<file path="config.mk">
export PLATFORM = ihp-sg13g2
export DESIGN_NAME = spi_master_mc
export DESIGN_NICKNAME = d
export VERILOG_FILES = /design/src/rtl/spi_pkg.sv /design/src/rtl/spi_clk_gen.sv /design/src/rtl/spi_master_mc.sv
export SDC_FILE = /design/constraint.sdc
export NUM_CORES = 1
export LEC_CHECK = 0
export ABC_CLOCK_PERIOD_IN_PS = 1400
export BUFFER_PORTS_ARGS = -buffer_cell sg13g2_buf_2
export CAP_MARGIN = 20
export CORE_MARGIN = 20
export CORE_UTILIZATION = 58
export CTS_BUF_LIST = sg13g2_buf_16
export CTS_CLUSTER_DIAMETER = 200
export DETAILED_ROUTE_END_ITERATION = 7
export PLACE_DENSITY = 0.85
export SYNTH_ARGS = -nofsm -noshare
export SYNTH_HDL_FRONTEND = slang
export SYNTH_SLANG_ARGS = --single-unit
</file>
<file path="constraint.sdc">
create_clock -name clk -period 1.4 [get_ports clk]
set_clock_uncertainty 0.1 [all_clocks]
set_input_delay 0.28 -clock clk [delete_from_list [all_inputs] [get_ports clk]]
set_output_delay 0.28 -clock clk [all_outputs]
set_load 0.005 [all_outputs]
</file>
<file path="src/rtl/spi_pkg.sv">
// Shared definitions for the multi-CS SPI master: state encoding, SPI mode
// encoding and width helpers.
package spi_pkg;

  localparam logic [2:0] ST_IDLE  = 3'd0;
  localparam logic [2:0] ST_SETUP = 3'd1;
  localparam logic [2:0] ST_SHIFT = 3'd2;
  localparam logic [2:0] ST_HOLD  = 3'd3;
  localparam logic [2:0] ST_PAUSE = 3'd4;
  localparam logic [2:0] ST_GAP   = 3'd5;

  typedef enum logic [1:0] {
    MODE0 = 2'b00,
    MODE1 = 2'b01,
    MODE2 = 2'b10,
    MODE3 = 2'b11
  } spi_mode_e;

  function automatic spi_mode_e to_mode(input logic cpol, input logic cpha);
    return spi_mode_e'({cpol, cpha});
  endfunction

  function automatic logic mode_cpol(input spi_mode_e m);
    logic [1:0] b;
    b = m;
    return b[1];
  endfunction

  function automatic logic mode_cpha(input spi_mode_e m);
    logic [1:0] b;
    b = m;
    return b[0];
  endfunction

  // Index width for a select or counter range; never narrower than one bit.
  function automatic int cs_width(input int n);
    return (n > 1) ? $clog2(n) : 1;
  endfunction

endpackage

</file>
<file path="src/rtl/spi_clk_gen.sv">
// SCK divider: counts CLK_DIV cycles per half-period while enabled, toggles SCK
// at each half-period end and flags that end as a leading or trailing edge.
module spi_clk_gen
  import spi_pkg::*;
#(
  parameter int CLK_DIV = 4
) (
  input  logic clk,
  input  logic rst,
  input  logic en,
  input  logic idle_lvl,
  output logic lead_stb,
  output logic trail_stb,
  output logic sck
);

  localparam int CNT_W = cs_width(CLK_DIV);
  localparam logic [CNT_W-1:0] DIV_LAST = CNT_W'(CLK_DIV - 1);

  logic [CNT_W-1:0] cnt;
  logic             phase;
  logic             half_end;

  assign half_end  = en && (cnt == DIV_LAST);
  assign lead_stb  = half_end && !phase;
  assign trail_stb = half_end && phase;

  // NOTE: sequential state uses non-blocking assignments so every register
  // samples pre-edge values, independent of block ordering.
  always_ff @(posedge clk) begin
    if (rst) begin
      cnt   <= '0;
      phase <= 1'b0;
      sck   <= 1'b0;
    end else if (!en) begin
      cnt   <= '0;
      phase <= 1'b0;
      sck   <= idle_lvl;
    end else if (half_end) begin
      cnt   <= '0;
      phase <= ~phase;
      sck   <= ~sck;
    end else begin
      cnt <= cnt + CNT_W'(1);
    end
  end

endmodule

</file>
<file path="src/rtl/spi_master_mc.sv">
// Parametrised SPI master with chip-select bursts. Optional feature macro
// SPI_LOOPBACK_EN adds an lb_en port that feeds MOSI back into the receiver.
module spi_master_mc
  import spi_pkg::*;
#(
  parameter  int DATA_W  = 8,
  parameter  int NUM_CS  = 1,
  parameter  int CLK_DIV = 4,
  localparam int CS_W    = cs_width(NUM_CS)
) (
  input  logic              clk,
  input  logic              rst,
  input  logic              tx_valid,
  output logic              tx_ready,
  input  logic [DATA_W-1:0] tx_data,
  input  logic [CS_W-1:0]   cs_sel,
  input  logic              hold_cs,
  input  logic              cpol,
  input  logic              cpha,
  input  logic              lsb_first,
  output logic              rx_valid,
  output logic [DATA_W-1:0] rx_data,
  output logic              busy,
  output logic              SCK,
  output logic              MOSI,
  input  logic              MISO,
`ifdef SPI_LOOPBACK_EN
  input  logic              lb_en,
`endif
  output logic [NUM_CS-1:0] CS_N
);

  localparam int CNT_W = cs_width(CLK_DIV);
  localparam logic [CNT_W-1:0] DIV_LAST = CNT_W'(CLK_DIV - 1);
  localparam int BC_W = $clog2(DATA_W + 1);
  localparam logic [BC_W-1:0] BC_FULL = BC_W'(DATA_W);
  localparam logic [BC_W-1:0] BC_LAST = BC_W'(DATA_W - 1);

  logic [2:0]        state, state_d;
  logic [CNT_W-1:0]  ph_cnt;
  spi_mode_e         mode_q, mode_d;
  logic              lsb_q, lsb_d;
  logic [CS_W-1:0]   cs_q, cs_d;
  logic              hold_q;
  logic [DATA_W-1:0] tx_word, rx_shift, rx_next;
  logic [BC_W-1:0]   bit_cnt;
  logic [NUM_CS-1:0] cs_n_d;
  logic accept, from_idle, ph_last, timed, cpha_q;
  logic lead_stb, trail_stb, sample_stb, drive_stb, final_edge, miso_in;

  assign tx_ready  = (state == ST_IDLE) || (state == ST_PAUSE);
  assign busy      = (state != ST_IDLE);
  assign accept    = tx_valid && tx_ready;
  assign from_idle = (state == ST_IDLE);
  assign ph_last   = (ph_cnt == DIV_LAST);
  assign timed     = (state == ST_SETUP) || (state == ST_HOLD) || (state == ST_GAP);

  // Mode, order and select only change when a burst starts from IDLE.
  assign mode_d = (accept && from_idle) ? to_mode(cpol, cpha) : mode_q;
  assign lsb_d  = (accept && from_idle) ? lsb_first : lsb_q;
  assign cs_d   = (accept && from_idle) ? cs_sel : cs_q;
  assign cpha_q = mode_cpha(mode_q);

`ifdef SPI_LOOPBACK_EN
  assign miso_in = lb_en ? MOSI : MISO;
`else
  assign miso_in = MISO;
`endif

  spi_clk_gen #(.CLK_DIV(CLK_DIV)) u_clk_gen (
    .clk       (clk),
    .rst       (rst),
    .en        (state == ST_SHIFT),
    .idle_lvl  (mode_cpol(mode_d)),
    .lead_stb  (lead_stb),
    .trail_stb (trail_stb),
    .sck       (SCK)
  );

  assign sample_stb = cpha_q ? trail_stb : lead_stb;
  assign drive_stb  = cpha_q ? lead_stb : trail_stb;
  // The last SCK edge is always a trailing one; CPHA=1 samples on it too.
  assign final_edge = trail_stb && (bit_cnt == (cpha_q ? BC_LAST : BC_FULL));

  function automatic logic pick_bit(input logic [DATA_W-1:0] w,
                                    input logic [BC_W-1:0] idx, input logic lsb);
    logic b;
    b = 1'b0;
    for (int i = 0; i < DATA_W; i++)
      if (i == int'(idx)) b = lsb ? w[i] : w[DATA_W-1-i];
    return b;
  endfunction

  // NOTE: every combinational output gets a default first so no path leaves
  // it unassigned, which would infer a latch.
  always_comb begin
    rx_next = {rx_shift[DATA_W-2:0], miso_in};
    if (lsb_q) rx_next = {miso_in, rx_shift[DATA_W-1:1]};
  end

  always_comb begin
    state_d = state;
    case (state)
      ST_IDLE:  if (accept)     state_d = ST_SETUP;
      ST_SETUP: if (ph_last)    state_d = ST_SHIFT;
      ST_SHIFT: if (final_edge) state_d = ST_HOLD;
      ST_HOLD:  if (ph_last)    state_d = hold_q ? ST_PAUSE : ST_GAP;
      ST_PAUSE: if (accept)     state_d = ST_SHIFT;
      ST_GAP:   if (ph_last)    state_d = ST_IDLE;
      default:                  state_d = ST_IDLE;
    endcase
  end

  // An out-of-range select leaves every CS_N high.
  always_comb begin
    cs_n_d = '1;
    if (state_d == ST_SETUP || state_d == ST_SHIFT ||
        state_d == ST_HOLD  || state_d == ST_PAUSE)
      for (int i = 0; i < NUM_CS; i++)
        if (int'(cs_d) == i) cs_n_d[i] = 1'b0;
  end

  always_ff @(posedge clk) begin
    if (rst) begin
      state    <= ST_IDLE;
      ph_cnt   <= '0;
      mode_q   <= MODE0;
      lsb_q    <= 1'b0;
      cs_q     <= '0;
      hold_q   <= 1'b0;
      tx_word  <= '0;
      rx_shift <= '0;
      bit_cnt  <= '0;
      rx_data  <= '0;
      rx_valid <= 1'b0;
      MOSI     <= 1'b0;
      CS_N     <= '1;
    end else begin
      state    <= state_d;
      mode_q   <= mode_d;
      lsb_q    <= lsb_d;
      cs_q     <= cs_d;
      CS_N     <= cs_n_d;
      rx_valid <= final_edge;
      ph_cnt   <= (state_d != state || !timed) ? '0 : ph_cnt + CNT_W'(1);
      if (accept) begin
        tx_word  <= tx_data;
        hold_q   <= hold_cs;
        bit_cnt  <= '0;
        rx_shift <= '0;
        // CPHA=0 must present the first bit before the first (sampling) edge.
        if (!mode_cpha(mode_d)) MOSI <= pick_bit(tx_data, '0, lsb_d);
      end else if (state == ST_SHIFT) begin
        if (sample_stb) begin
          rx_shift <= rx_next;
          bit_cnt  <= bit_cnt + BC_W'(1);
        end
        if (drive_stb && bit_cnt < BC_FULL) MOSI <= pick_bit(tx_word, bit_cnt, lsb_q);
        if (final_edge) rx_data <= cpha_q ? rx_next : rx_shift;
      end
    end
  end

endmodule

</file>
<file path="ihp-sg13g2_excerpts/config.mk">
# From ihp-sg13g2/config.mk (excerpt)
# A value set with ?= is a default, which the design's own settings replace.
export DONT_USE_CELLS += \
sg13g2_lgcp_1 \
sg13g2_sighold \
sg13g2_slgcp_1 \
sg13g2_dfrbp_2
export CORE_MARGIN ?= 17.5
export PLACE_DENSITY ?= 0.65
export MIN_ROUTING_LAYER    ?= Metal2
export MAX_ROUTING_LAYER    ?= Metal5
</file>
<file path="ihp-sg13g2_excerpts/tech.lef">
# From ihp-sg13g2/lef/sg13g2_tech.lef (excerpt)
LAYER Metal2
  TYPE ROUTING ;
  DIRECTION VERTICAL ;
  PITCH 0.48 ;
  WIDTH 0.20 ;
END Metal2
LAYER Metal3
  TYPE ROUTING ;
  DIRECTION HORIZONTAL ;
  PITCH 0.42 ;
  WIDTH 0.20 ;
END Metal3
LAYER Metal4
  TYPE ROUTING ;
  DIRECTION VERTICAL ;
  PITCH 0.48 ;
  WIDTH 0.20 ;
END Metal4
LAYER Metal5
  TYPE ROUTING ;
  DIRECTION HORIZONTAL ;
  PITCH 0.42 ;
  WIDTH 0.20 ;
END Metal5
# From ihp-sg13g2/lef/sg13g2_stdcell.lef (excerpt)
SITE CoreSite
  CLASS CORE ;
  SIZE 0.48 BY 3.78 ;
END CoreSite
</file>
<file path="ihp-sg13g2_excerpts/setRC.tcl">
# From ihp-sg13g2/setRC.tcl (excerpt)
# Resistance in kohm and capacitance in pF, per um of wire. Final timing uses extracted values instead.
set_layer_rc -layer Metal2 -resistance 2.53519E-03 -capacitance 1.69121E-04
set_layer_rc -layer Metal3 -resistance 1.54329E-03 -capacitance 1.82832E-04
set_layer_rc -layer Metal4 -resistance 6.31424E-04 -capacitance 1.66454E-04
set_layer_rc -layer Metal5 -resistance 6.84051E-04 -capacitance 8.57431E-05
set_wire_rc -signal -resistance 2.07259E-03 -capacitance 1.73072E-04
set_wire_rc -clock -resistance 2.48603E-03 -capacitance 1.44812E-04
</file>
<file path="ihp-sg13g2_excerpts/cells.lib">
/* Excerpt of the cell library that the flow read, with its values unchanged. Cells: for some kinds
   of gate, the type with the most instances after synthesis of the first run. Some cells of the
   worst setup path after synthesis of the first run are included. Some of that path's arcs have
   their delay table, in full. Everything else is left out. */
/* ihp-sg13g2/lib/sg13g2_stdcell_typ_1p20V_25C.lib */
library (sg13g2_stdcell_typ_1p20V_25C) {
  delay_model : table_lookup;
  capacitive_load_unit (1,pf);
  leakage_power_unit : "1pW";
  time_unit : "1ns";
  voltage_unit : "1V";
  nom_temperature : 25;
  nom_voltage : 1.2;
  operating_conditions (sg13g2_stdcell_typ_1p20V_25C) {
    process : 1;
    temperature : 25;
    voltage : 1.2;
  }
  lu_table_template (TIMING_DELAY_7x7ds1) {
    variable_1 : input_net_transition;
    variable_2 : total_output_net_capacitance;
  }
  cell (sg13g2_a21oi_1) {
    area : 9.072;
    cell_leakage_power : 114.477;
    pin (Y) {
      direction : "output";
      function : "!((A1*A2)+B1)";
    }
    pin (A1) {
      direction : "input";
      capacitance : 0.00301392;
      rise_capacitance : 0.00298592;
      fall_capacitance : 0.00304192;
    }
    pin (A2) {
      direction : "input";
      capacitance : 0.00304949;
      rise_capacitance : 0.00309582;
      fall_capacitance : 0.00300316;
    }
    pin (B1) {
      direction : "input";
      capacitance : 0.00287829;
      rise_capacitance : 0.0029488;
      fall_capacitance : 0.00280779;
    }
  }
  cell (sg13g2_dfrbpq_1) {
    area : 48.9888;
    cell_leakage_power : 510.516;
    pin (Q) {
      direction : "output";
      function : "IQ";
      timing () {
        related_pin : "CLK";
        timing_sense : non_unate;
        timing_type : rising_edge;
        cell_fall (TIMING_DELAY_7x7ds1) {
          index_1 ("0.0186, 0.0966, 0.174, 0.3294, 0.6408, 1.263, 2.5074");
          index_2 ("0.001, 0.0234, 0.039, 0.0648, 0.108, 0.18, 0.3");
          values ( \
            "0.154285, 0.209118, 0.243731, 0.300859, 0.396453, 0.555453, 0.820278", \
            "0.191894, 0.246853, 0.281603, 0.338701, 0.434144, 0.593605, 0.857955", \
            "0.217177, 0.272107, 0.306819, 0.363899, 0.459339, 0.618299, 0.883161", \
            "0.253708, 0.308658, 0.343414, 0.400468, 0.495945, 0.654813, 0.919667", \
            "0.304544, 0.359502, 0.394272, 0.451322, 0.546755, 0.705678, 0.97054", \
            "0.373717, 0.428682, 0.463415, 0.520528, 0.615938, 0.774976, 1.03977", \
            "0.460282, 0.51517, 0.549932, 0.607023, 0.702482, 0.861511, 1.12629" \
          );
        }
      }
    }
    pin (CLK) {
      direction : "input";
      capacitance : 0.00276968;
      rise_capacitance : 0.00296935;
      fall_capacitance : 0.00253673;
    }
    pin (D) {
      direction : "input";
      capacitance : 0.00141962;
      rise_capacitance : 0.00140953;
      fall_capacitance : 0.00142972;
    }
    pin (RESET_B) {
      direction : "input";
      capacitance : 0.00508666;
      rise_capacitance : 0.00509659;
      fall_capacitance : 0.00507838;
    }
    ff (IQ,IQN) {
      clear : "RESET_B'";
      clocked_on : "CLK";
      next_state : "D";
    }
  }
  cell (sg13g2_mux2_1) {
    area : 18.144;
    cell_leakage_power : 246.339;
    pin (X) {
      direction : "output";
      function : "(!S*A0)+(S*A1)";
    }
    pin (A0) {
      direction : "input";
      capacitance : 0.00278055;
      rise_capacitance : 0.00282301;
      fall_capacitance : 0.00273808;
    }
    pin (A1) {
      direction : "input";
      capacitance : 0.00288461;
      rise_capacitance : 0.0029269;
      fall_capacitance : 0.00284232;
    }
    pin (S) {
      direction : "input";
      capacitance : 0.00505031;
      rise_capacitance : 0.00509659;
      fall_capacitance : 0.00500403;
    }
  }
  cell (sg13g2_nand2_1) {
    area : 7.2576;
    cell_leakage_power : 81.2456;
    pin (Y) {
      direction : "output";
      function : "!(A*B)";
    }
    pin (A) {
      direction : "input";
      capacitance : 0.00288593;
      rise_capacitance : 0.00292764;
      fall_capacitance : 0.00284422;
    }
    pin (B) {
      direction : "input";
      capacitance : 0.00297812;
      rise_capacitance : 0.00309603;
      fall_capacitance : 0.0028602;
    }
  }
  cell (sg13g2_nand3b_1) {
    area : 12.7008;
    pin (Y) {
      direction : "output";
      function : "!(!A_N*B*C)";
      timing () {
        related_pin : "C";
        timing_sense : negative_unate;
        timing_type : combinational;
        cell_fall (TIMING_DELAY_7x7ds1) {
          index_1 ("0.0186, 0.0966, 0.174, 0.3294, 0.6408, 1.263, 2.5074");
          index_2 ("0.001, 0.0234, 0.039, 0.0648, 0.108, 0.18, 0.3");
          values ( \
            "0.0602347, 0.196311, 0.289526, 0.443685, 0.701302, 1.13078, 1.84671", \
            "0.0852217, 0.226951, 0.320666, 0.475036, 0.733121, 1.16292, 1.87931", \
            "0.10193, 0.253028, 0.347963, 0.502714, 0.761096, 1.19073, 1.90678", \
            "0.125252, 0.297875, 0.3982, 0.556315, 0.81563, 1.24579, 1.96327", \
            "0.156048, 0.372453, 0.48493, 0.655241, 0.923731, 1.35708, 2.07363", \
            "0.194118, 0.488339, 0.623842, 0.820704, 1.115, 1.57035, 2.29791", \
            "0.252543, 0.653643, 0.835225, 1.07949, 1.42691, 1.93549, 2.71271" \
          );
        }
      }
    }
    pin (A_N) {
      direction : "input";
      capacitance : 0.00222256;
      rise_capacitance : 0.00225252;
      fall_capacitance : 0.00219259;
    }
    pin (B) {
      direction : "input";
      capacitance : 0.00297309;
      rise_capacitance : 0.00307879;
      fall_capacitance : 0.00286738;
    }
    pin (C) {
      direction : "input";
      capacitance : 0.00298984;
      rise_capacitance : 0.00311115;
      fall_capacitance : 0.00286853;
    }
  }
  cell (sg13g2_nor2_1) {
    area : 7.2576;
    cell_leakage_power : 82.9235;
    pin (Y) {
      direction : "output";
      function : "!(A+B)";
    }
    pin (A) {
      direction : "input";
      capacitance : 0.00304068;
      rise_capacitance : 0.00301218;
      fall_capacitance : 0.00306918;
    }
    pin (B) {
      direction : "input";
      capacitance : 0.00291906;
      rise_capacitance : 0.00299277;
      fall_capacitance : 0.00284534;
    }
  }
  cell (sg13g2_nor2_2) {
    area : 10.8864;
    pin (Y) {
      direction : "output";
      function : "!(A+B)";
      timing () {
        related_pin : "A";
        timing_sense : negative_unate;
        timing_type : combinational;
        cell_rise (TIMING_DELAY_7x7ds1) {
          index_1 ("0.0186, 0.0966, 0.174, 0.3294, 0.6408, 1.263, 2.5074");
          index_2 ("0.001, 0.0234, 0.039, 0.0648, 0.108, 0.18, 0.3");
          values ( \
            "0.0393946, 0.106203, 0.15156, 0.226241, 0.351065, 0.55913, 0.905332", \
            "0.0627281, 0.136898, 0.183051, 0.258155, 0.383367, 0.591488, 0.938075", \
            "0.0745904, 0.16073, 0.209575, 0.286174, 0.411712, 0.620061, 0.966714", \
            "0.0886413, 0.198483, 0.254663, 0.338018, 0.468399, 0.678387, 1.02547", \
            "0.103554, 0.253653, 0.325128, 0.424193, 0.570256, 0.792368, 1.14477", \
            "0.12346, 0.326083, 0.422011, 0.551189, 0.728166, 0.984079, 1.36435", \
            "0.151259, 0.4223, 0.551574, 0.725507, 0.961217, 1.27751, 1.72753" \
          );
        }
      }
    }
    pin (A) {
      direction : "input";
      capacitance : 0.00580332;
      rise_capacitance : 0.0057576;
      fall_capacitance : 0.00584904;
    }
    pin (B) {
      direction : "input";
      capacitance : 0.00560432;
      rise_capacitance : 0.00575112;
      fall_capacitance : 0.00545751;
    }
  }
}
</file>
Word level (Yosys, flattened, before mapping)
Index checks and enable logic that the tools add are counted.
Widths: inputs -> output; s select.
{"block": "word_totals", "reg_bits": 45, "input_bits": 17}
{"block": "classes", "add_sub_neg": 3, "n_lt_le_gt_ge": 1, "n_eq_ne": 22, "mux": 40, "n_bitwise": 5, "n_reduce_logical": 29}
{"cell": "$mux 1", "count": 29}
{"cell": "$mux 3", "count": 6}
{"cell": "$pmux 3 s6", "count": 1}
{"cell": "$eq 4x4->1 const A", "count": 4}
{"cell": "$mux 8", "count": 2}
{"cell": "$eq 3x2->1 const B", "count": 4}
{"cell": "$eq 3x3->1 const B", "count": 3}
{"cell": "$eq 3x4->1 const A", "count": 2}
{"cell": "$reduce_or 2->1", "count": 4}
{"cell": "$logic_and 1x1->1", "count": 7}
{"cell": "$logic_or 1x1->1", "count": 7}
{"cell": "$eq 3x1->1 const B", "count": 2}
{"cell": "$reduce_and 3->1", "count": 2}
{"cell": "$not 1->1", "count": 5}
{"cell": "$add 2x1->2 const B", "count": 2}
{"cell": "$add 4x1->4 const B", "count": 1}
{"cell": "$eq 2x2->1 const B", "count": 2}
{"cell": "$eq 2x4->1 const A", "count": 1}
{"cell": "$eq 4x4->1", "count": 1}
{"cell": "$logic_not 4->1", "count": 1}
{"cell": "$lt 4x4->1 const B", "count": 1}
{"cell": "$mux 4", "count": 1}
{"cell": "$ne 2x2->1 const B", "count": 2}
{"cell": "$reduce_bool 2->1", "count": 2}
{"cell": "other kinds (7)", "count": 8}

Depth between registers and ports, before layout
Gate-level depths: netlist of the first run.
{"block": "depth", "ltp_word": 12, "depth_mapped": 7, "ltp_nobuf": 5}

By module
Synthesis of the first run repeated with hierarchy kept, for this count alone.
{"block": "unflattened", "cells_unflattened": 271, "area_unflattened_um2": 4559.5}
{"mod": "spi_master_mc", "n_inst": 1, "cells_per_inst": 251, "area_each_um2": 4220.2, "seq_area_each_um2": 2008.5}
{"mod": "spi_clk_gen", "n_inst": 1, "cells_per_inst": 20, "area_each_um2": 339.3, "seq_area_each_um2": 196.0}

Worst setup path after synthesis of the first run
Ideal clock, no wire load.
{"block": "synth_path", "kind": "register to register", "from": "register state[1]", "to": "register u_clk_gen.sck", "setup_time_ps": 117, "t_arrival_ps": 929, "slack_ps": 254, "stages_incl_launch_ff": 7, "path_buffers": 1, "path_cell_list": "dfrbpq_1 -> buf_16 -> nor2_2 -> nand3b_1 -> mux2_1 -> nor2b_2 -> a21o_1"}
{"block": "synth_between", "elab_chain_cells": 6}
{"item": "start: declaration", "line_no": "spi_master_mc.sv:39", "source": "logic [2:0] state, state_d;"}
{"item": "start signal: assignment", "line_no": "spi_master_mc.sv:139", "source": "state <= state_d;"}
{"item": "$eq 3x3->1 / $logic_not 3->1 (equally long branches)", "line_no": "spi_master_mc.sv:51", "source": "assign tx_ready = (state == ST_IDLE) || (state == ST_PAUSE);"}
{"item": "$logic_or 1x1->1 (*)", "line_no": "spi_master_mc.sv:51"}
{"item": "named net tx_ready", "line_no": "spi_master_mc.sv:14", "source": "output logic tx_ready,"}
{"item": "$logic_and 1x1->1 (*)", "line_no": "spi_master_mc.sv:53", "source": "assign accept = tx_valid && tx_ready;"}
{"item": "$logic_and 1x1->1 (*)", "line_no": "spi_master_mc.sv:59", "source": "assign mode_d = (accept && from_idle) ? to_mode(cpol, cpha) : mode_q;"}
{"item": "$mux 2 (*)", "line_no": "spi_master_mc.sv:59"}
{"item": "$mux 1 (*)", "line_no": "spi_clk_gen.sv:35", "source": "end else if (!en) begin"}
{"item": "end signal: assignment", "line_no": "spi_clk_gen.sv:38", "source": "sck <= idle_lvl;"}
{"item": "end signal: assignment", "line_no": "spi_clk_gen.sv:42", "source": "sck <= ~sck;"}
{"item": "end: declaration", "line_no": "spi_clk_gen.sv:14", "source": "output logic sck"}
Mark *: on every way through the listed nets, which the timed path passes. The rest lies on a longest branch.
A chain may end at the register's enable or synchronous reset.

Worst setup path in the final report of the first run
{"block": "layout_path", "from": "register bit_cnt[0]", "to": "register MOSI"}
{"block": "layout_between", "elab_chain_cells": 12}
{"item": "start: declaration", "line_no": "spi_master_mc.sv:46", "source": "logic [BC_W-1:0] bit_cnt;"}
{"item": "start signal: assignment", "line_no": "spi_master_mc.sv:156", "source": "bit_cnt <= bit_cnt + BC_W'(1);"}
{"item": "$logic_not 4->1", "line_no": "spi_master_mc.sv:90", "source": "if (i == int'(idx)) b = lsb ? w[i] : w[DATA_W-1-i];"}
{"item": "$mux 1 (8 in series)", "line_no": "spi_master_mc.sv:90"}
{"item": "$mux 1", "line_no": "spi_master_mc.sv:158", "source": "if (drive_stb && bit_cnt < BC_FULL) MOSI <= pick_bit(tx_word, bit_cnt, lsb_q);"}
{"item": "$mux 1", "line_no": "spi_master_mc.sv:153", "source": "end else if (state == ST_SHIFT) begin"}
{"item": "$mux 1", "line_no": "spi_master_mc.sv:146", "source": "if (accept) begin"}
{"item": "end signal: assignment", "line_no": "spi_master_mc.sv:152", "source": "if (!mode_cpha(mode_d)) MOSI <= pick_bit(tx_data, '0, lsb_d);"}
{"item": "end signal: assignment", "line_no": "spi_master_mc.sv:158"}
{"item": "end: declaration", "line_no": "spi_master_mc.sv:25", "source": "output logic MOSI,"}
Several ways; a longest one is shown, not always the timed one. The select of a mux whose other input is x is not followed.

Use of the excerpt's cells after synthesis of the first run
{"cell": "dfrbpq_1", "count": 45, "total_area_um2": 2204.5}
{"cell": "nand2_1", "count": 44, "total_area_um2": 319.3}
{"cell": "nor2_1", "count": 33, "total_area_um2": 239.5}
{"cell": "mux2_1", "count": 22, "total_area_um2": 399.2}
{"cell": "a21oi_1", "count": 19, "total_area_um2": 172.4}
{"cell": "nand3b_1", "count": 2, "total_area_um2": 25.4}
{"cell": "nor2_2", "count": 1, "total_area_um2": 10.9}
{"cell": "types not in the excerpt (26)", "count": 90, "total_area_um2": 1141.1}
{"cell": "all cells", "count": 256, "total_area_um2": 4512.3}

Worst setup path after synthesis of the first run, arc by arc
Ideal clock, no wire load.
{"block": "synth_path_start", "kind": "register to register", "launch_clock_arrival_ns": 0.0000}
{"cell": "dfrbpq_1", "pins": "CLK -> Q", "edge_in_out": "rise -> fall", "in_slew_ns": 0.0000, "fanout": 1, "output_load_pF": 0.0168, "cell_delay_ns": 0.1839}
{"cell": "buf_16", "pins": "A -> X", "edge_in_out": "fall -> fall", "in_slew_ns": 0.0597, "fanout": 9, "output_load_pF": 0.0317, "cell_delay_ns": 0.0882}
{"cell": "nor2_2", "pins": "A -> Y", "edge_in_out": "fall -> rise", "in_slew_ns": 0.0233, "fanout": 5, "output_load_pF": 0.0169, "cell_delay_ns": 0.0887}
{"cell": "nand3b_1", "pins": "C -> Y", "edge_in_out": "rise -> fall", "in_slew_ns": 0.0873, "fanout": 4, "output_load_pF": 0.0200, "cell_delay_ns": 0.2018}
{"cell": "mux2_1", "pins": "S -> X", "edge_in_out": "fall -> rise", "in_slew_ns": 0.1889, "fanout": 1, "output_load_pF": 0.0027, "cell_delay_ns": 0.1777}
{"cell": "nor2b_2", "pins": "B_N -> Y", "edge_in_out": "rise -> rise", "in_slew_ns": 0.0310, "fanout": 2, "output_load_pF": 0.0043, "cell_delay_ns": 0.0943}
{"cell": "a21o_1", "pins": "A2 -> X", "edge_in_out": "rise -> rise", "in_slew_ns": 0.0390, "fanout": 1, "output_load_pF": 0.0014, "cell_delay_ns": 0.0947}
{"block": "synth_path_end", "t_arrival_ns": 0.9292, "required_time_ns": 1.1835, "slack_ns": 0.2543}

==> impl_metrics.ini, run 1 <==
[placement]
dp_hpwl_microns = 5670
place_ws_ns = 0.0859
place_congestion = 0.488
port_buffers = 30
post_dp_cell_area_sq_mm = 0.00503

[final_layout]
num_antenna_cells = 0
drive_gt1_frac = 0.153
area_growth_pct = 20.9
fin_area_sq_mm = 0.00545
num-nets-final = 362
finalCoreUtilization = 0.747

[status]
status = complete, no violations

[detailed_routing]
vias = 1939
via_per_inst = 5.60
firstDrtPassIters = 4
drt_drc_violations_left = 0
drt_iter0_markers = 129
routed_wl_microns = 7330
post_drt_wl_per_cell_microns = 21.2
antenna_left = 0

[pwr]
power_uw = 3270
power.leakage_uw = 0.148
powerDensity_mw_per_mm2 = 600
ir_drop_uv = 7670

[cts]
cts_buffers = 9
clock_latency_ns = 0.16
cts_max_path_buffers = 2
cts_tree = built
clk_pin_slew_ns = 0.02
root_buffer = buf_16
htreeDepth = 3
clock_sinks = 45
postCtsHoldBufs = 0

[synthesis]
synthesis.instances = 256
synth_seq_cells = 45
synth_top_area_cell = dfrbpq_1
syn_area_sq_mm = 0.00451
ys_types = 33
synth_warnings = 1
synth_top_area_share = 0.489
yosysSeqAreaShare = 0.489
synth_area_per_cell_sq_um = 17.6
synth_ff_type = dfrbpq_1
ys_top_cells_by_count = dfrbpq_1 (45), nand2_1 (44), nor2_1 (33)
yosysMostFrequentCell = dfrbpq_1
synth_area_leaders = dfrbpq_1 (49%), mux2_1 (8.8%), nand2_1 (7.1%), nor2_1 (5.3%), a21oi_1 (3.8%)

[timing]
final_max_slew_viol_count = 0
slew_headroom = 0.915
tightest_slew_ns = 0.213
drv_fanout = 0
hold_violations = 0
fin_crit_sh = 0.921
worst_slack_ns = 0.111
max_clock_freq_ghz = 0.776
rsz0062_at_grt = false
min_period_ns = 1.29
setup_viol = 0
fin_tns_setup_ns = 0

[global_routing]
grtUsageTotal = 0.0656
grt_start_max_net_pins = 9
grt_pass1_vias = 1996
antenna_found_initial = 0
grt_pass1_wl_microns = 12000
grt_remaining_overflow = 0

[setup_path]
path_max_fanout = 5
crit_buf_inv = 1
worstPathRequired_ns = 1.34
cpMaxStageDelayCell = mux4_1
cp_top_family = multiplexers
path_cells = buf_1 > mux4_1 > mux2_1 > nor3_1 > or4_1 > a21oi_1
max_stage_delay_ns = 0.27
critical_path_class = reg2reg
critPathLaunchType = flop
cp.arrival_ns = 1.23
crit_path_end_kind = flop

[worst_hold_path]
hp-class = reg2reg

[floorplanning]
nWellTaps = 0
coreArea_sq_mm = 0.00730
die-width_microns = 128
die_y_microns = 128
dieArea_sq_mm = 0.0164
start_util = 0.618
boundaryPins = 31
num_rows = 22

[flow_run]
maxCapViolations = 0
==> cell usage in the layout, fill, tap and decap left out, drive strengths merged, types with 4 or more instances in the layout <==
cell | netlist | layout
and2 | 6 | 6
xnor2 | 7 | 7
nor3 | 16 | 16
dfrbpq | 45 | 45
a21oi | 20 | 20
tiehi | 1 | 45
nor2 | 34 | 34
mux2 | 25 | 25
nand3 | 4 | 4
inv | 2 | 5
buf | 15 | 58
nand2 | 44 | 44
nand2b | 6 | 6
nor2b | 8 | 8
==> what timing repair did <==
item,CTS,global route
resized for setup,0,1
setup endpoints to repair,0,6
hold endpoints to repair,0,0
setup buffers,0,0
==> worst paths after layout <==
| path | cells past startpoint | startpoint | slack (ns) | endpoint |
|---|---|---|---|---|
| hold reg to reg | 1 | u_clk_gen.cnt[0] | 0.18 | u_clk_gen.cnt[0] |
| hold / removal | 1 | u_clk_gen.cnt[0] | 0.18 | u_clk_gen.cnt[0] |
| setup / recovery | 6 | bit_cnt[0] | 0.11 | MOSI |
| setup reg to reg | 6 | bit_cnt[0] | 0.11 | MOSI |
==> registers in the layout, indices dropped and copies added, names as in the netlist, 2 cells and up <==
signal         count
bit_cnt            4
tx_word            8
state              3
mode_q             2
ph_cnt             2
u_clk_gen.cnt      2
rx_shift           8
rx_data            8
==> layer usage <==
metal	routed length [microns]	share of wire	GRT usage
Metal2	4090	0.56	0.178
Metal5	0	0	0
Metal3	3100	0.42	0.0946
Metal4	138	0.019	0
==> cells by family after synthesis <==
| family | synth area share |
|---|---|
| buffers and inverters | 0.0511 |
| xor gates and xnor gates | 0.0322 |
| DFF | 0.489 |
| other | 0.00161 |
| and+or+nand+nor | 0.233 |
| AOI/OAI and AO/OA | 0.0663 |
| muxes | 0.127 |
==> power breakdown <==
group          internal (uW)  switching [uW]  total [uW]
Sequential              1780            15.9        1790
Combinational           74.9            78.3         153
Clock                    939             388        1330
Total                   2790             482        3270
==> cell type report <==
type,count,area (sq um)
flip-flops and latches,45,2200
fillers,327,1850
repair buffers,49,417
clock inverters,3,16.3
inverters,2,10.9
tie cells,45,327
clock buffers,9,408
multi-input cells,193,2070
==> through the flow <==
| stage | cells | hold WS (ns) |
|---|---|---|
| finish | 346 | 0.184 |
| global route | 346 | 0.192 |
| CTS | 346 | 0.182 |
| detailed placement | 334 | 0.179 |
| global placement | 334 | 0.173 |
| floorplan | 300 | 0.161 |
==> worst reg2reg max path, delay by kind of cell (launching register included) <==
kind / cells / stage delay (ns)
buffers and inverters: 1 / 0.19
AND/OR/NAND/NOR: 2 / 0.21
multiplexers: 2 / 0.39
flip-flops: 1 / 0.22
AO/OA/AOI/OAI: 1 / 0.05
Note: power is estimated with default switching activity, not from simulation.
==> run 2, diff against run 1 <==
--- a/config.mk
+++ b/config.mk
@@ -13,7 +13,7 @@
 export CTS_BUF_LIST = sg13g2_buf_16
 export CTS_CLUSTER_DIAMETER = 200
 export DETAILED_ROUTE_END_ITERATION = 7
-export PLACE_DENSITY = 0.85
+export PLACE_DENSITY = 0.88
 export SYNTH_ARGS = -nofsm -noshare
 export SYNTH_HDL_FRONTEND = slang
 export SYNTH_SLANG_ARGS = --single-unit
==> impl_metrics.ini, run 2 (same netlist as run 1, synthesis figures left out) <==
[placement]
place_congestion = 0.503
post_dp_cell_area_sq_mm = 0.00502
dp_cells = 333
port_buffers = 30
dp_hpwl_microns = 5800
place_ws_ns = 0.129

[global_routing]
grt_pass1_wl_microns = 12300
grt_pass1_vias = 1971
grt_remaining_overflow = 0
grtUsageTotal = 0.0685
antenna_found_initial = 0
grt_start_max_net_pins = 9

[detailed_routing]
wl_metal4_microns = 375
vias = 1939
firstDrtPassIters = 4
routed_wl_microns = 7790
post_drt_wl_per_cell_microns = 22.6
drt_drc_violations_left = 0
wl_metal3_microns = 3130
antenna_left = 0
drt_iter0_markers = 155
wl_metal2_microns = 4280
via_per_inst = 5.62

[floorplanning]
start_util = 0.618
die-width_microns = 128
die_y_microns = 128
num_rows = 22
coreArea_sq_mm = 0.00730
boundaryPins = 31
nWellTaps = 0
dieArea_sq_mm = 0.0164

[status]
status = complete, no violations

[pwr]
p_clk_frac = 0.405
power.share.combinational = 0.048
power.leakage_uw = 0.153
power_uw = 3280
powerDensity_mw_per_mm2 = 601
p_sw_uw = 485
ir_drop_uv = 4570
power.internal_uw = 2790
p_sw_frac = 0.148
seq_power_share = 0.547

[worst_hold_path]
hp-class = in2reg

[final_layout]
fin_cells = 345
top_regs = rx_data x8, rx_shift x8, tx_word x8
drive_gt1_frac = 0.148
mostFrequentLayoutCells = dfrbpq_1 (45), tiehi (45), nand2_1 (44)
fin_area_sq_mm = 0.00545
area_growth_pct = 20.7
num-nets-final = 361
num_antenna_cells = 0

[setup_path]
critical_path_class = reg2reg
path_max_fanout = 8
cp.arrival_ns = 1.22
critPathLaunchType = flop
worstPathRequired_ns = 1.32
crit_path_end_kind = flop

[timing]
slew_headroom = 0.904
fin_tns_setup_ns = 0
worst_slack_ns = 0.100
setup_viol = 0
rsz0062_at_grt = false
fin_crit_sh = 0.928
final_max_slew_viol_count = 0
hold_violations = 0
tightest_slew_ns = 0.241
drv_fanout = 0
min_period_ns = 1.30
max_clock_freq_ghz = 0.769

[cts]
htreeDepth = 3
cts_buffers = 9
post-cts-setup-buffers = 0
clock_latency_ns = 0.16
cts_tree = built
clk_pin_slew_ns = 0.02
clock_sinks = 45
cts_max_path_buffers = 2
root_buffer = buf_16

[flow_run]
maxCapViolations = 0
-- run 2: changes by cell type in the layout (fill, tap and decap cells not counted) --
cell / change
buf_4: +1
buf_2: -3
buf_1: +1
-- run 2: power by group through the flow --
stage          combinational [uW]  clock (uW)  sequential [uW]
2_1_floorplan                 117           0             1800
3_3_place_gp                  148           0             1800
3_5_place_dp                  151           0             1800
4_1_cts                       153        1350             1790
5_1_grt                       173        1390             1790
6_report                      157        1330             1790
-- run 2: worst max-delay path: stages (launching register included) --
cell	delay, ns
dfrbpq_1	0.25
xnor2_1	0.17
and4_1	0.28
buf_1	0.19
nor2_1	0.06
nor3_1	0.12
-- run 2: worst paths after layout --
check	start	depth (start not counted)	slack [ns]	end
hold / removal	tx_data[6]	3	0.19	tx_word[6]
hold reg to reg	u_clk_gen.cnt[0]	1	0.19	u_clk_gen.cnt[0]
setup / recovery	mode_q[0]	5	0.10	rx_shift[2]
setup reg to reg	mode_q[0]	5	0.10	rx_shift[2]
-- run 2: final cells by class --
cell class	instances	area (sq um)
clock buffers	9	408
tie cells	45	327
multi-input cells	193	2070
fillers	305	1860
inverters	2	10.9
flip-flops and latches	45	2200
clock inverters	3	16.3
repair buffers	48	412
-- run 2: metal layers --
metal / GRT usage / part of all wire / vias to the layer above
Metal5: 0 / 0 / -
Metal4: 0.00320 / 0.048 / 0
Metal3: 0.0944 / 0.40 / 55
Metal2: 0.189 / 0.55 / 846
Metal1: - / - / 1038
-- run 2: metrics by stage --
stage,utilization,hold slack (ns)
2_1_floorplan,-,0.161
3_3_place_gp,0.688,0.180
3_5_place_dp,0.688,0.187
4_1_cts,0.746,0.183
5_1_grt,0.746,0.188
6_report,0.746,0.190
-- run 2: what timing repair did --
| item | 4_1_cts | 5_1_grt |
|---|---|---|
| gates resized for setup | 0 | 1 |
| hold buffers | 0 | 0 |
| endpoints found under the setup margin | 0 | 2 |
==> run 3, diff against run 2 <==
--- a/config.mk
+++ b/config.mk
@@ -8,12 +8,15 @@
 export ABC_CLOCK_PERIOD_IN_PS = 1400
 export BUFFER_PORTS_ARGS = -buffer_cell sg13g2_buf_2
 export CAP_MARGIN = 20
+export CORE_ASPECT_RATIO = 1.75
 export CORE_MARGIN = 20
 export CORE_UTILIZATION = 58
 export CTS_BUF_LIST = sg13g2_buf_16
 export CTS_CLUSTER_DIAMETER = 200
 export DETAILED_ROUTE_END_ITERATION = 7
+export MAX_ROUTING_LAYER = Metal4
 export PLACE_DENSITY = 0.88
 export SYNTH_ARGS = -nofsm -noshare
 export SYNTH_HDL_FRONTEND = slang
+export SYNTH_HIERARCHICAL = 1
 export SYNTH_SLANG_ARGS = --single-unit
==> impl_metrics.ini, run 3 <==
[final_layout]
fillers = 318
mostFrequentLayoutCells = tiehi (45), dfrbpq_1 (44), nand2_1 (34)
final_common_cell = tiehi
num-nets-final = 395
top_regs = rx_data x8, rx_shift x8, tx_word x8
register_area_sq_mm = 0.00221
fin_cells = 383
area_growth_pct = 29.7
multi_input_area_sq_mm = 0.00224
finalCoreUtilization = 0.782
num_antenna_cells = 0
drive_gt1_frac = 0.227

[setup_path]
crit_buf_inv = 0
critPathLaunchType = flop
path_max_fanout = 5
max_stage_delay_ns = 0.19
worstPathRequired_ns = 1.34
cp_top_family = simple AND/OR/NAND/NOR gates
cpMaxStageDelayCell = dfrbpq_2
path_cells = nor2b_2 > and2_2 > nand3_1 > nor2_2 > mux2_1 > and3_2 > nand2_1 > xor2_1 > nor2_1
crit_path_end_kind = flop
critical_path_class = reg2reg
cp.arrival_ns = 1.42

[synthesis]
synth_warnings = 4
synth_ff_type = dfrbpq_1
synth_top_area_cell = dfrbpq_1
syn_area_sq_mm = 0.00456
synth_area_per_cell_sq_um = 16.8
ys_top_cells_by_count = dfrbpq_1 (45), nand2_1 (36), nor2_1 (30)
synthesis.instances = 271
synth_area_leaders = dfrbpq_1 (48%), mux2_1 (10%), nand2_1 (5.7%), a21oi_1 (5.4%), nor2_1 (4.8%)
yosysSeqAreaShare = 0.483
synth_top_area_share = 0.483
ys_types = 34
synth_seq_cells = 45
yosysMostFrequentCell = dfrbpq_1

[detailed_routing]
via_per_inst = 5.74
firstDrtPassIters = 4
drt_drc_violations_left = 0
post_drt_wl_per_cell_microns = 23.5
wl_metal2_microns = 5250
drt_iter0_markers = 218
wl_metal4_microns = 792
vias = 2198
antenna_left = 0
routed_wl_microns = 8990
wl_metal3_microns = 2950

[placement]
dp_cells = 357
place_ws_ns = -0.0919
port_buffers = 30
place_congestion = 0.646
dp_hpwl_microns = 6420

[status]
status = finished with violations
failed_checks = setup timing

[floorplanning]
coreArea_sq_mm = 0.00757
start_util = 0.603
boundaryPins = 31
dieArea_sq_mm = 0.0168
die-width_microns = 107
die_y_microns = 157
nWellTaps = 0
num_rows = 30

[timing]
slew_headroom = 0.901
fin_crit_sh = 1.06
setup_viol = 21
drv_fanout = 0
worst_slack_ns = -0.0811
hold_violations = 0
rsz0062_at_grt = true
final_max_slew_viol_count = 0
min_period_ns = 1.48
tightest_slew_ns = 0.249
max_clock_freq_ghz = 0.675

[cts]
clock_latency_ns = 0.16
clock_sinks = 45
cts_tree = built
root_buffer = buf_16
htreeDepth = 3
cts_buffers = 9
clk_pin_slew_ns = 0.02
cts_max_path_buffers = 2

[pwr]
powerDensity_mw_per_mm2 = 560
p_sw_uw = 516
power.share.combinational = 0.048
seq_power_share = 0.541
power.leakage_uw = 0.145
p_sw_frac = 0.156
p_clk_frac = 0.411
power.internal_uw = 2800
ir_drop_uv = 5780

[global_routing]
grt_pass1_wl_microns = 13600
grt_pass1_vias = 2079
grt_remaining_overflow = 0
grtUsageTotal = 0.107
antenna_found_initial = 0
grt_start_max_net_pins = 9

[worst_hold_path]
hp-class = in2reg

[flow_run]
maxCapViolations = 0
==> run 3: worst min-delay path: cells and delay by family <==
kind	cells	cell delay [ns]
simple gates	1	0.03
buf+inv	1	0.06
compound gates	1	0.05
==> run 3: power by group through the flow <==
stage	logic (uW)	clock network (uW)	registers [uW]
2_1_floorplan	109	0	1800
3_3_place_gp	148	0	1800
3_5_place_dp	151	0	1810
4_1_cts	154	1380	1790
5_1_grt	176	1420	1790
6_report	159	1360	1790
==> run 3: logic make-up after synthesis <==
family,share of synthesized area
compound gates,0.0823
xor+xnor,0.0287
buf+inv,0.0545
flops,0.483
mux,0.112
other cells,0.00318
simple gates,0.236
==> run 3: path summary, 6_finish.rpt <==
path	start	end	slack, ns	cells after the start
hold reg to reg	rx_data[2]	rx_data[2]	0.20	2
setup / recovery	state[1]	bit_cnt[1]	-0.08	9
hold / removal	tx_data[2]	tx_word[2]	0.19	3
setup reg to reg	state[1]	bit_cnt[1]	-0.08	9
==> run 3: layout make-up <==
| cell class | instances | area share |
|---|---|---|
| Sequential cell | 45 | 0.373 |
| Timing Repair Buffer | 69 | 0.111 |
| Clock inverter | 7 | 0.00644 |
| Inverter | 7 | 0.00675 |
| Multi-Input combinational cell | 201 | 0.378 |
| Tie cell | 45 | 0.0552 |
| Clock buffer | 9 | 0.0690 |
==> run 3: routing by layer <==
layer | up-vias | global-route usage | share of wire
Metal1 | 1135 | - | -
Metal2 | 977 | 0.234 | 0.58
Metal3 | 86 | 0.0876 | 0.33
Metal4 | 0 | 0.00436 | 0.088
Metal5 | - | - | 0
==> run 3: timing repair <==
item | 4_1_cts | 5_1_grt
setup buffers | 8 | 4
setup endpoints to repair | 13 | 23
hold buffers | 0 | 0
pin swaps | 2 | 25
gates resized for setup | 8 | 35
cloned | 0 | 0
==> run 3: per-stage QoR <==
step	power (uW)	cell area, sq um	hold slack, ns	setup TNS, ns
6_report	3310	5910	0.191	-0.489
2_1_floorplan	1910	4900	0.178	-0.0727
5_1_grt	3390	5910	0.192	-2.37
4_1_cts	3320	5710	0.178	-0.00716
3_3_place_gp	1950	5170	0.184	0
3_5_place_dp	1960	5170	0.188	-0.549
